`src/rtl/chess_vga_pkg.sv`:
```
`default_nettype none
// +-----------------------------------------------------------------------------+
// | Package     : chess_vga_pkg                                                 |
// | Description : VRAM map, tile byte layout, sprite codes and writer states.   |
// | Revision    : 1.0  initial release                                          |
// +-----------------------------------------------------------------------------+
package chess_vga_pkg;

  localparam logic [9:0] VRAM_TILE_BASE   = 10'd0;
  localparam logic [9:0] VRAM_STATUS_BASE = 10'd64;
  localparam int         SB_COLS          = 17;

  localparam int GLOW_BIT   = 5;
  localparam int PARITY_BIT = 4;
  localparam int INVIS_BIT  = 7;

  typedef enum logic [3:0] {
    SPR_EMPTY    = 4'd0,
    SPR_W_PAWN   = 4'd1,
    SPR_W_KNIGHT = 4'd2,
    SPR_W_BISHOP = 4'd3,
    SPR_W_ROOK   = 4'd4,
    SPR_W_QUEEN  = 4'd5,
    SPR_W_KING   = 4'd6,
    SPR_B_PAWN   = 4'd7,
    SPR_B_KNIGHT = 4'd8,
    SPR_B_BISHOP = 4'd9,
    SPR_B_ROOK   = 4'd10,
    SPR_B_QUEEN  = 4'd11,
    SPR_B_KING   = 4'd12
  } sprite_e;

  typedef enum logic [2:0] {
    S_IDLE  = 3'd0,
    S_T_RD  = 3'd1,
    S_T_CAP = 3'd2,
    S_T_WR  = 3'd3,
    S_E_WR  = 3'd4,
    S_DONE  = 3'd5
  } state_e;

  function automatic logic [7:0] tile_byte(input logic [3:0] code,
                                           input logic       parity,
                                           input logic       glow);
    logic [7:0] b;
    b             = {4'b0000, code};
    b[PARITY_BIT] = parity;
    b[GLOW_BIT]   = glow;
    return b;
  endfunction

endpackage
`default_nettype wire

```
`src/rtl/eval_bar_encoder.sv`:
```
`default_nettype none
// +-----------------------------------------------------------------------------+
// | Module      : eval_bar_encoder                                              |
// | Description : Maps eval score and bar column to a VRAM cell byte.           |
// | Revision    : 1.0  initial release                                          |
// +-----------------------------------------------------------------------------+
module eval_bar_encoder
  import chess_vga_pkg::*;
#(
  parameter int         EVAL_MID = 8,
  parameter logic [6:0] BAR_CHAR = 7'h7F
) (
  input  logic signed [5:0] eval_snap,
  input  logic        [4:0] col,
  output logic        [7:0] cell_byte
);

  logic signed [6:0] w_sum;
  logic        [4:0] w_wcells;

  // 7-bit signed sum cannot overflow: range is -24..39
  always_comb begin
    w_sum    = $signed({eval_snap[5], eval_snap}) + $signed(7'(EVAL_MID));
    w_wcells = 5'd0;
    if (w_sum[6]) begin
      w_wcells = 5'd0;
    end else if (w_sum > $signed(7'(SB_COLS))) begin
      w_wcells = 5'(SB_COLS);
    end else begin
      w_wcells = w_sum[4:0];
    end
    cell_byte            = {1'b0, BAR_CHAR};
    cell_byte[INVIS_BIT] = (col >= w_wcells);
  end

endmodule
`default_nettype wire

```
`src/rtl/vram_board_writer.sv`:
```
`default_nettype none
// +-----------------------------------------------------------------------------+
// | Module      : vram_board_writer                                             |
// | Description : Avalon-MM master writing board tiles and eval bar to VRAM.    |
// | Revision    : 1.0  initial release                                          |
// +-----------------------------------------------------------------------------+
module vram_board_writer
  import chess_vga_pkg::*;
#(
  parameter int         EVAL_ROW = 20,
  parameter int         EVAL_MID = 8,
  parameter logic [6:0] BAR_CHAR = 7'h7F
) (
  input  logic              CLK,
  input  logic              RESET,
  input  logic              refresh,
  input  logic              eval_update,
  input  logic signed [5:0] eval_score,
  input  logic       [63:0] move_mask,
  output logic        [5:0] board_addr,
  input  logic        [3:0] board_data,
  output logic              busy,
  output logic              pass_done,
  output logic        [9:0] AVL_ADDR,
  output logic        [7:0] AVL_WRITEDATA,
  output logic              AVL_WRITE,
  output logic              AVL_CS,
  output logic              AVL_BYTE_EN,
  input  logic              AVL_WAITREQUEST
);

  localparam logic [9:0] c_eval_base = 10'(int'(VRAM_STATUS_BASE) + EVAL_ROW * SB_COLS);
  localparam logic [4:0] c_last_col  = 5'(SB_COLS - 1);

  state_e            r_state, w_next;
  logic        [5:0] r_idx;
  logic        [4:0] r_col;
  logic              r_ref_pend, r_ev_pend;
  logic       [63:0] r_mask_snap;
  logic signed [5:0] r_eval_snap;
  logic        [7:0] r_tile;
  logic        [7:0] w_cell_byte;
  logic              w_ref_req, w_ev_req;
  logic              w_start_board, w_start_eval;

  // A pulse in the same cycle as a pass start is consumed by that start
  assign w_ref_req = r_ref_pend | refresh;
  assign w_ev_req  = r_ev_pend  | eval_update;

  eval_bar_encoder #(
    .EVAL_MID (EVAL_MID),
    .BAR_CHAR (BAR_CHAR)
  ) u_eval_bar_encoder (
    .eval_snap (r_eval_snap),
    .col       (r_col),
    .cell_byte (w_cell_byte)
  );

  always_ff @(posedge CLK or negedge RESET) begin
    if (!RESET) begin
      r_state     <= S_IDLE;
      r_idx       <= 6'd0;
      r_col       <= 5'd0;
      r_ref_pend  <= 1'b0;
      r_ev_pend   <= 1'b0;
      r_mask_snap <= 64'd0;
      r_eval_snap <= 6'sd0;
      r_tile      <= 8'd0;
    end else begin
      r_state    <= w_next;
      r_ref_pend <= w_start_board ? 1'b0 : w_ref_req;
      r_ev_pend  <= w_start_eval  ? 1'b0 : w_ev_req;
      if (w_start_board) begin
        r_idx       <= 6'd0;
        r_mask_snap <= move_mask;
      end else if (r_state == S_T_WR && !AVL_WAITREQUEST) begin
        r_idx <= r_idx + 6'd1;
      end
      if (w_start_eval) begin
        r_col       <= 5'd0;
        r_eval_snap <= eval_score;
      end else if (r_state == S_E_WR && !AVL_WAITREQUEST) begin
        r_col <= r_col + 5'd1;
      end
      if (r_state == S_T_CAP) begin
        r_tile <= tile_byte(board_data, r_idx[3] ^ r_idx[0], r_mask_snap[r_idx]);
      end
    end
  end

  always_comb begin
    w_next        = r_state;
    w_start_board = 1'b0;
    w_start_eval  = 1'b0;
    case (r_state)
      S_IDLE: begin
        if (w_ref_req) begin
          w_next        = S_T_RD;
          w_start_board = 1'b1;
        end else if (w_ev_req) begin
          w_next       = S_E_WR;
          w_start_eval = 1'b1;
        end
      end
      S_T_RD:  w_next = S_T_CAP;
      S_T_CAP: w_next = S_T_WR;
      S_T_WR: begin
        if (!AVL_WAITREQUEST) begin
          if (r_idx == 6'd63) begin
            if (w_ev_req) begin
              w_next       = S_E_WR;
              w_start_eval = 1'b1;
            end else begin
              w_next = S_DONE;
            end
          end else begin
            w_next = S_T_RD;
          end
        end
      end
      S_E_WR: begin
        if (!AVL_WAITREQUEST && r_col == c_last_col) begin
          if (w_ref_req) begin
            w_next        = S_T_RD;
            w_start_board = 1'b1;
          end else begin
            w_next = S_DONE;
          end
        end
      end
      S_DONE:  w_next = S_IDLE;
      default: w_next = S_IDLE;
    endcase
  end

  always_comb begin
    board_addr    = r_idx;
    busy          = (r_state != S_IDLE);
    pass_done     = (r_state == S_DONE);
    AVL_WRITE     = 1'b0;
    AVL_ADDR      = 10'd0;
    AVL_WRITEDATA = 8'd0;
    if (r_state == S_T_WR) begin
      AVL_WRITE     = 1'b1;
      AVL_ADDR      = VRAM_TILE_BASE + {4'd0, r_idx};
      AVL_WRITEDATA = r_tile;
    end else if (r_state == S_E_WR) begin
      AVL_WRITE     = 1'b1;
      AVL_ADDR      = c_eval_base + {5'd0, r_col};
      AVL_WRITEDATA = w_cell_byte;
    end
    AVL_CS      = AVL_WRITE;
    AVL_BYTE_EN = AVL_WRITE;
  end

endmodule
`default_nettype wire

```
`config.mk`:
```
export PLATFORM = asap7
export DESIGN_NAME = vram_board_writer
export DESIGN_NICKNAME = d
export VERILOG_FILES = /design/src/rtl/chess_vga_pkg.sv /design/src/rtl/eval_bar_encoder.sv /design/src/rtl/vram_board_writer.sv
export SDC_FILE = /design/constraint.sdc
export NUM_CORES = 1
export LEC_CHECK = 0
export ABC_AREA = 0
export CAP_MARGIN = 20
export CORE_MARGIN = 1.2
export CORE_UTILIZATION = 55
export CORNER = TC
export CTS_CLUSTER_SIZE = 14
export DETAILED_ROUTE_END_ITERATION = 8
export DONT_BUFFER_PORTS = 1
export GPL_TIMING_DRIVEN = 1
export PLACE_DENSITY_LB_ADDON = 0.05
export SLEW_MARGIN = 0
export SYNTH_ARGS = -nofsm -noshare
export SYNTH_HDL_FRONTEND = slang
export SYNTH_HIERARCHICAL = 1
export SYNTH_MINIMUM_KEEP_SIZE = 0
export SYNTH_SLANG_ARGS = --single-unit
```
`constraint.sdc`:
```
# times in ps, capacitances in fF
create_clock -name CLK -period 810 [get_ports CLK]
set_clock_uncertainty 5 [all_clocks]
set_input_delay 162 -clock CLK [delete_from_list [all_inputs] [get_ports CLK]]
set_output_delay 162 -clock CLK [all_outputs]
set_load 3 [all_outputs]
```
# After elaboration in Yosys (flattened, before gate mapping)
# Index checks and enable logic that the tools add are counted.
[totals]
register_bits = 92
latchBits = 0
ramBits = 0
rom_bits = 0
inputBits = 79
out_inout_bits = 29
wordCells = 69
n_memories = 0
[op_classes]
n_addsub = 4
multipliers = 0
n_div = 0
n_lt_le_gt_ge = 3
n_eq_ne = 10
n_shift = 0
mux = 32
bitwise_logic = 3
reduce_logical = 9
[ops]
columns = ["op", "count"]
rows = [
  ["two-way mux 10 bit", 2],
  ["two-way mux 5 bit", 4],
  ["two-way mux 3 bit", 6],
  ["two-way mux 8 bit", 2],
  ["case mux 3 bit (5 select lines)", 1],
  ["two-way mux 1 bit", 12],
  ["two-way mux 6 bit", 2],
  ["adder 9 x 5 -> 10 bit, first input constant", 1],
  ["adder 6 x 5 -> 7 bit, second input constant", 1],
  ["greater-than comparator 7 x 6 -> 1 bit, second input constant", 1],
  ["less-than comparator 6 x 7 -> 1 bit, second input constant", 1],
  ["adder 6 x 1 -> 6 bit, second input constant", 1],
  ["binary-select mux 1 bit (select 6 bit)", 1],
  ["== test 3 x 2 -> 1 bit, second input constant", 2],
  ["== test 3 bit, second input constant", 2],
  ["== test 6 bit, second input constant", 1],
  ["adder 5 x 1 -> 5 bit, second input constant", 1],
  ["== test 5 bit, second input constant", 1],
  [">= comparator 5 bit", 1],
  ["case mux 1 bit (2 select lines)", 2],
  ["nonzero test 2 bit", 2],
  ["== test 3 x 1 -> 1 bit, second input constant", 1],
  ["logical AND 1 bit", 3],
  ["logical NOT 3 bit", 1],
  ["8 further kinds", 9],
]

# Logic depth before layout (Yosys ltp)
# Gate-level depths: netlist of the first run.
[depth]
ltp_word = 7
mapped_depth = 9
depth_no_buf = 7

# Cells and area by module
# The synthesis of the first run kept the hierarchy.
[by_module_without_submodules]
columns = ["module", "n_inst", "cells_per_inst", "area_each_um2", "seq_area_each_um2"]
rows = [
  ["vram_board_writer", 1, 504, 75.189, 34.875],
  ["eval_bar_encoder", 1, 32, 3.178, 0.000],
]

# Worst setup path after synthesis of the first run
# OpenSTA, ideal clock, no wires.
[synth_timing]
path_kind = "reg2out"
start = "register r_eval_snap[4]"
end = "output port AVL_WRITEDATA[7]"
arrival_time_ps = 252.5
required_ps = 643.0
path_slack_ps = 390.5
path_stages_with_launch = 9
n_path_buf = 1
cell_sequence = "DFFASRHQNx1 -> INVx1 -> BUFx4f -> NAND3x1 -> AO221x1 -> MAJx2 -> AO221x1 -> AND3x2 -> AND3x1"
[synth_via]
elab_chain_cells = 7
[synth_rtl]
columns = ["item", "line", "text"]
rows = [
  ["start, declared", "vram_board_writer.sv:40", "logic signed [5:0] r_eval_snap;"],
  ["start signal, assigned", "vram_board_writer.sv:81", "r_eval_snap <= eval_score;"],
  ["adder 6 x 5 -> 7 bit *", "eval_bar_encoder.sv:23", "w_sum = $signed({eval_snap[5], eval_snap}) + $signed(7'(EVAL_MID));"],
  ["greater-than comparator 7 x 6 -> 1 bit", "eval_bar_encoder.sv:27", "end else if (w_sum > $signed(7'(SB_COLS))) begin"],
  ["two-way mux 5 bit", "eval_bar_encoder.sv:27", ""],
  ["two-way mux 5 bit *", "eval_bar_encoder.sv:25", "if (w_sum[6]) begin"],
  [">= comparator 5 bit *", "eval_bar_encoder.sv:33", "cell_byte[INVIS_BIT] = (col >= w_wcells);"],
  ["named net w_cell_byte[7]", "vram_board_writer.sv:42", "logic [7:0] w_cell_byte;"],
  ["two-way mux 8 bit *", "vram_board_writer.sv:147", "end else if (r_state == S_E_WR) begin"],
  ["two-way mux 8 bit *", "vram_board_writer.sv:143", "if (r_state == S_T_WR) begin"],
  ["end, declared", "vram_board_writer.sv:25", "output logic [7:0] AVL_WRITEDATA,"],
]
# Mark *: on every way through the listed nets, which the timed path passes. The rest lies on a longest branch.

# Worst setup path after layout of the first run
[layout_timing]
start = "register r_state[2]"
end = "output port AVL_ADDR[0]"
[layout_via]
elab_chain_cells = 3
elab_cells_between_ends = 4
classes_between = "eq/ne (2); mux (2)"
[layout_rtl]
columns = ["item", "line", "text"]
rows = [
  ["start, declared", "vram_board_writer.sv:35", "state_e r_state, w_next;"],
  ["start signal, assigned", "vram_board_writer.sv:70", "r_state <= w_next;"],
  ["== test 3 bit", "vram_board_writer.sv:147", ""],
  ["two-way mux 10 bit", "vram_board_writer.sv:147", ""],
  ["two-way mux 10 bit *", "vram_board_writer.sv:143", ""],
  ["end, declared", "vram_board_writer.sv:24", "output logic [9:0] AVL_ADDR,"],
]
# Mark *: on every way between the ends. The rest lies on a longest branch, timed or not.

==> results_dict.tcl, run 1 <==
set metrics [dict create \
    first_pass_iters 4 \
    dpl.hpwl_mm 1.02 \
    min_to "r_tile[1]" \
    pre_cts_slack_ps 353 \
    peakVddDrop_v 0.00273 \
    hp-start "r_tile[1]" \
    hp-class "flop to flop" \
    cp-start-kind "flop" \
    whs_path_depth 2 \
    cts_tree "built" \
    port_buffers 0 \
    std_cell_rows 43 \
    grt_pass1_wl_mm 2.34 \
    hold_violations 0 \
    io_pins 108 \
    worstPathArrival_ps 343 \
    drive_above_1_share 0.280 \
    dpl.cell_count 674 \
    place.gp.congestion 0.551 \
    leakagePower_uw 0.0511 \
    drv_cap 0 \
    cts_root_buffer "BUFx4" \
    diodes 0 \
    die_area_um2 206 \
    r2r-end "r_mask_snap[7]" \
    wl_per_cell_um 2.18 \
    drt_iter0_drc 210 \
    ctsResizeCount 0 \
    start_util 0.568 \
    fin_area_um2 81.5 \
    hold_buffers 0 \
    core_area_um2 138 \
    worst_slew_pin_slew_ps 322 \
    r2r.worst_path.cells 7 \
    ant_nets 0 \
    finalSetupTns_ps 0 \
    slew_violations 13 \
    htreeDepth 3 \
    grt_usage 0.0877 \
    grt_pass1_vias 4675 \
    critPathKind "flop to output pin" \
    fin_crit_sh 0.630 \
    ys_types 36 \
    synth_area_um2 78.4 \
    insertion_delay_ps 66 \
    drc 0 \
    overflow 0 \
    viasPerCell 7.24 \
    cts_buffers 9 \
    syn_avg_cell_area_um2 0.146 \
    fin_cells 690 \
    status "complete, but fails checks" \
    ys_seq_area_frac 0.445 \
    netlist_instances 536 \
    ys_ff_latch 92 \
    post-cts-setup-buffers 0 \
    violations "slew limit" \
    endpoint_kind "output pin" \
    powerDensity_nw_per_um2 8990 \
    worst_slack_ps 300 \
    max_clock_freq_mhz 1960 \
    yosysWarnings 33 \
    die_h_um 14.3 \
    regToRegSetupSlack_ps 353 \
    grt_max_degree 136 \
    regArea_um2 34.9 \
    via_count 4999 \
    area_growth_pct 4.00 \
    cts.path.max_buffers 2 \
    power.total_uw 733 \
    fill_cells 800 \
    async_reset_ff_frac 1.00 \
    crit_required_ps 643 \
    ys_dominant_reg_cell "DFFASRHQNx1" \
    wirelength_mm 1.50 \
    rsz0062_at_grt "no" \
    r2r-start "r_col[2]" \
    relSlewSlack -0.00578 \
    placed_area_um2 79.4 \
    cts_sinks 92 \
    fin_crit_ps 510 \
    fin_nets 678 \
    clkTransAtPathRegs_ps 28 \
    setup_viol 0 \
    die_x_um 14.3 \
    multi_input_area_um2 35.1 \
    path_max_fanout 19 \
]
[cell usage after synthesis (4+ instances only)]
master / number / area [um2]
NAND2x1: 95 / 8.31
OR4x1: 5 / 0.510
AO21x1: 9 / 0.787
OAI21x1: 20 / 2.33
OA211x2: 19 / 2.22
BUFx4f: 9 / 1.05
AND2x2: 10 / 0.875
OR3x1: 13 / 1.14
XNOR2x2: 4 / 0.642
AND3x1: 12 / 1.05
OA221x2: 4 / 0.933
BUFx6f: 7 / 1.02
DFFASRHQNx1: 92 / 34.9
BUFx2: 22 / 1.60
NOR2x1: 8 / 0.700
AO32x1: 14 / 1.63
AO221x1: 11 / 1.60
OA21x2: 82 / 8.37
OR2x2: 22 / 1.92
INVx1: 48 / 2.10
BUFx12f: 8 / 2.10
[per-stage QoR]
stage,util,hold WS (ps)
final,0.591,63.4
after detailed placement,0.576,64.1
after global placement,0.576,64.2
after CTS,0.591,61.8
after global routing,0.591,58.0
after floorplan,-,62.5
[area by class of cell]
| type | count | area share |
|---|---|---|
| multi-input combinational | 341 | 0.430 |
| sequential | 92 | 0.428 |
| tie | 101 | 0.0542 |
| tap | 86 | 0.0308 |
| inverter | 52 | 0.0290 |
| clock buffer | 15 | 0.0240 |
| timing repair buffer | 2 | 0.00286 |
| clock inverter | 1 | 0.00125 |
[metal layers]
metal / track usage / routed length, um
M2: 0.190 / 540
M3: 0.162 / 695
M4: 0.0356 / 156
M5: 0.0482 / 109
M6: 0 / 0
M7: 0 / 0
[layout by cell type (no fill, tap or decap), types with 2 or more instances in the layout]
cell type	netlist	layout
AO21x1	9	9
AO32x1	14	14
AOI21x1	3	3
OAI21x1	20	20
TIEHIx1	2	99
NAND3x1	2	2
AND2x2	10	10
DFFASRHQNx1	92	92
INVx1	48	48
OR4x1	5	5
TIELOx1	1	2
AO221x1	11	11
BUFx4	0	9
OR3x1	13	13
BUFx8	0	2
OA211x2	19	19
OA21x2	82	82
BUFx10	0	3
NAND2x1	95	95
AND3x1	12	12
XNOR2x2	4	4
OA221x2	4	4
OR2x2	22	22
INVx2	3	3
NOR2x1	8	8
[report_power, final]
part | switching (uW) | internal (uW)
clock | 44.7 | 45.7
combinational | 167 | 186
sequential | 62.8 | 226
[critical path, cell delays in order, from the launching register on]
cell,delay [ps]
DFFASRHQNx1,96
INVx2,56
NOR2x1,62
AO32x1,62
[worst max-delay path by stage]
stage,start,slack [ps],endpoint
detailed placement,AVL_WAITREQUEST,353,r_mask_snap[44]
finish,r_state[2],300,AVL_ADDR[0]
CTS,board_addr[0],301,AVL_ADDR[0]
global route,r_state[2],287,AVL_WRITEDATA[3]
global placement,AVL_WAITREQUEST,358,r_mask_snap[37]
floorplan,r_eval_snap[4],390,AVL_WRITEDATA[7]
[registers in the layout (all words and copies together) (netlist names)]
register     cells
r_mask_snap     64
r_state          3
board_addr       6
r_tile           6
r_ev_pend        1
r_col            5
r_ref_pend       1
r_eval_snap      6
[cell families (layout without fill, tap and decap cells)]
| logic type | after synthesis | after routing | synth area share |
|---|---|---|---|
| and+or+nand+nor | 171 | 171 | 0.198 |
| AOI/OAI and AO/OA | 164 | 164 | 0.238 |
| buffers and inverters | 100 | 70 | 0.106 |
| DFF | 92 | 92 | 0.445 |
| xor gates and xnor gates | 5 | 5 | 0.0102 |
| other | 3 | 101 | 0.00167 |
| adders and majority gates | 1 | 1 | 0.00167 |
(Power assumes the default switching activity.)
==> inputs of run 2 (changes only) <==
- clock period: 810 -> 490 ps (I/O delays scaled with it)
==> results_dict.tcl, run 2 (synthesis gave the netlist of run 1 again) <==
set metrics [dict create \
    area_growth_pct 4.54 \
    worst_slew_pin_slew_ps 214 \
    peakVddDrop_v 0.00469 \
    wl_m4_um 177 \
    r2r-end "r_mask_snap[63]" \
    grt_pass1_vias 4606 \
    worstPathArrival_ps 344 \
    start_util 0.568 \
    drv_cap 0 \
    setup_viol 0 \
    finalSetupTns_ps 0 \
    hold_violations 0 \
    max_clock_freq_mhz 2240 \
    r2r.worst_path.cells 7 \
    io_pins 108 \
    grt_max_degree 95 \
    fin_crit_ps 447 \
    leakagePower_uw 0.0515 \
    regArea_um2 34.9 \
    post-cts-setup-buffers 0 \
    drt_iter0_drc 156 \
    dpl.cell_count 679 \
    die_area_um2 206 \
    die_x_um 14.3 \
    die_h_um 14.3 \
    cts_buffers 9 \
    cts_root_buffer "BUFx4" \
    first_pass_iters 4 \
    wl_m3_um 686 \
    drive_above_1_share 0.290 \
    place.gp.congestion 0.572 \
    status "complete, no violations" \
    multi_input_area_um2 35.1 \
    cp-start-kind "flop" \
    diodes 0 \
    regToRegSetupSlack_ps 51 \
    cts.path.max_buffers 2 \
    drc 0 \
    viasPerCell 7.37 \
    wl_m2_um 544 \
    ctsResizeCount 0 \
    insertion_delay_ps 67 \
    rsz0062_at_grt "no" \
    ant_nets 0 \
    cts_sinks 92 \
    largest-register "r_mask_snap" \
    largest_reg_flops 64 \
    cts_tree "built" \
    dpl.hpwl_mm 1.05 \
    mostFrequentLayoutCells "99 x TIEHIx1, 95 x NAND2x1, 92 x DFFASRHQNx1" \
    slew_violations 0 \
    wirelength_mm 1.52 \
    fin_nets 687 \
    fin_cells 699 \
    final_common_cell "TIEHIx1" \
    hp-class "primary input to async pin" \
    std_cell_rows 43 \
    relSlewSlack 0.330 \
    htreeDepth 3 \
    grt_usage 0.0893 \
    crit_required_ps 387 \
    path_max_fanout 19 \
    endpoint_kind "output pin" \
    wl_per_cell_um 2.17 \
    fill_cells 751 \
    critPathKind "flop to output pin" \
    powerDensity_nw_per_um2 14700 \
    r2r-start "r_col[2]" \
    fin_crit_sh 0.912 \
    grt_pass1_wl_mm 2.36 \
    overflow 0 \
    port_buffers 0 \
    core_area_um2 138 \
    via_count 5149 \
    clkTransAtPathRegs_ps 26 \
]
run 2: cell types whose count changed in the layout (fill, tap and decap cells not counted), sizes merged:
cell,previous run,this run
INV,53,55
BUF,17,24
run 2: report_power, final:
part	leakage [uW]	internal, uW	switching (uW)
clock network	0.00205	56.6	73.8
logic	0.0324	313	290
registers	0.0171	375	96.1
total	0.0515	745	460
run 2: layout make-up:
type | instances | share of cell area
Multi-Input combinational cell | 341 | 0.428
Tap cell | 86 | 0.0306
Clock buffer | 13 | 0.0180
Clock inverter | 3 | 0.00267
Sequential cell | 92 | 0.426
Inverter | 52 | 0.0288
Timing Repair Buffer | 11 | 0.0125
Tie cell | 101 | 0.0539
run 2: how the worst max path moves through the flow:
stage	to	from	slack, ps
final	AVL_ADDR[2]	r_state[2]	43
after global routing	AVL_ADDR[2]	r_state[2]	29
after CTS	AVL_ADDR[2]	r_state[2]	46
after detailed placement	r_mask_snap[55]	r_col[2]	87
after global placement	r_mask_snap[39]	r_col[2]	100
after floorplan	AVL_WRITEDATA[7]	r_eval_snap[4]	134
run 2: worst max-delay path: stages, from the launching register on:
cell and delay [ps]:
DFFASRHQNx1 95, INVx2 56, NOR2x1 62, AO32x1 62
run 2: through the flow:
step | worst slack, ps | total power (uW) | hold WS, ps | cell area [um2] | util
2_1_floorplan | 134 | 1070 | 62.5 | 82.7 | -
3_3_place_gp | 100 | 1070 | 64.1 | 79.9 | 0.580
3_5_place_dp | 87.4 | 1080 | 64.1 | 79.9 | 0.580
4_1_cts | 45.8 | 1210 | 1.07 | 81.8 | 0.593
5_1_grt | 29.1 | 1250 | 1.08 | 81.9 | 0.594
6_report | 43.2 | 1200 | 3.45 | 81.9 | 0.594
run 2: timing repair:
action | in CTS | in global routing
endpoints found under the hold margin | 11 | 3
hold buffers | 2 | 2
endpoints found under the setup margin | 0 | 0
run 2: metal layers:
metal	global-route usage	part of all wire
M5	0.0457	0.072
M2	0.198	0.36
M6	0	0
M3	0.160	0.45
M7	0	0
M4	0.0411	0.12
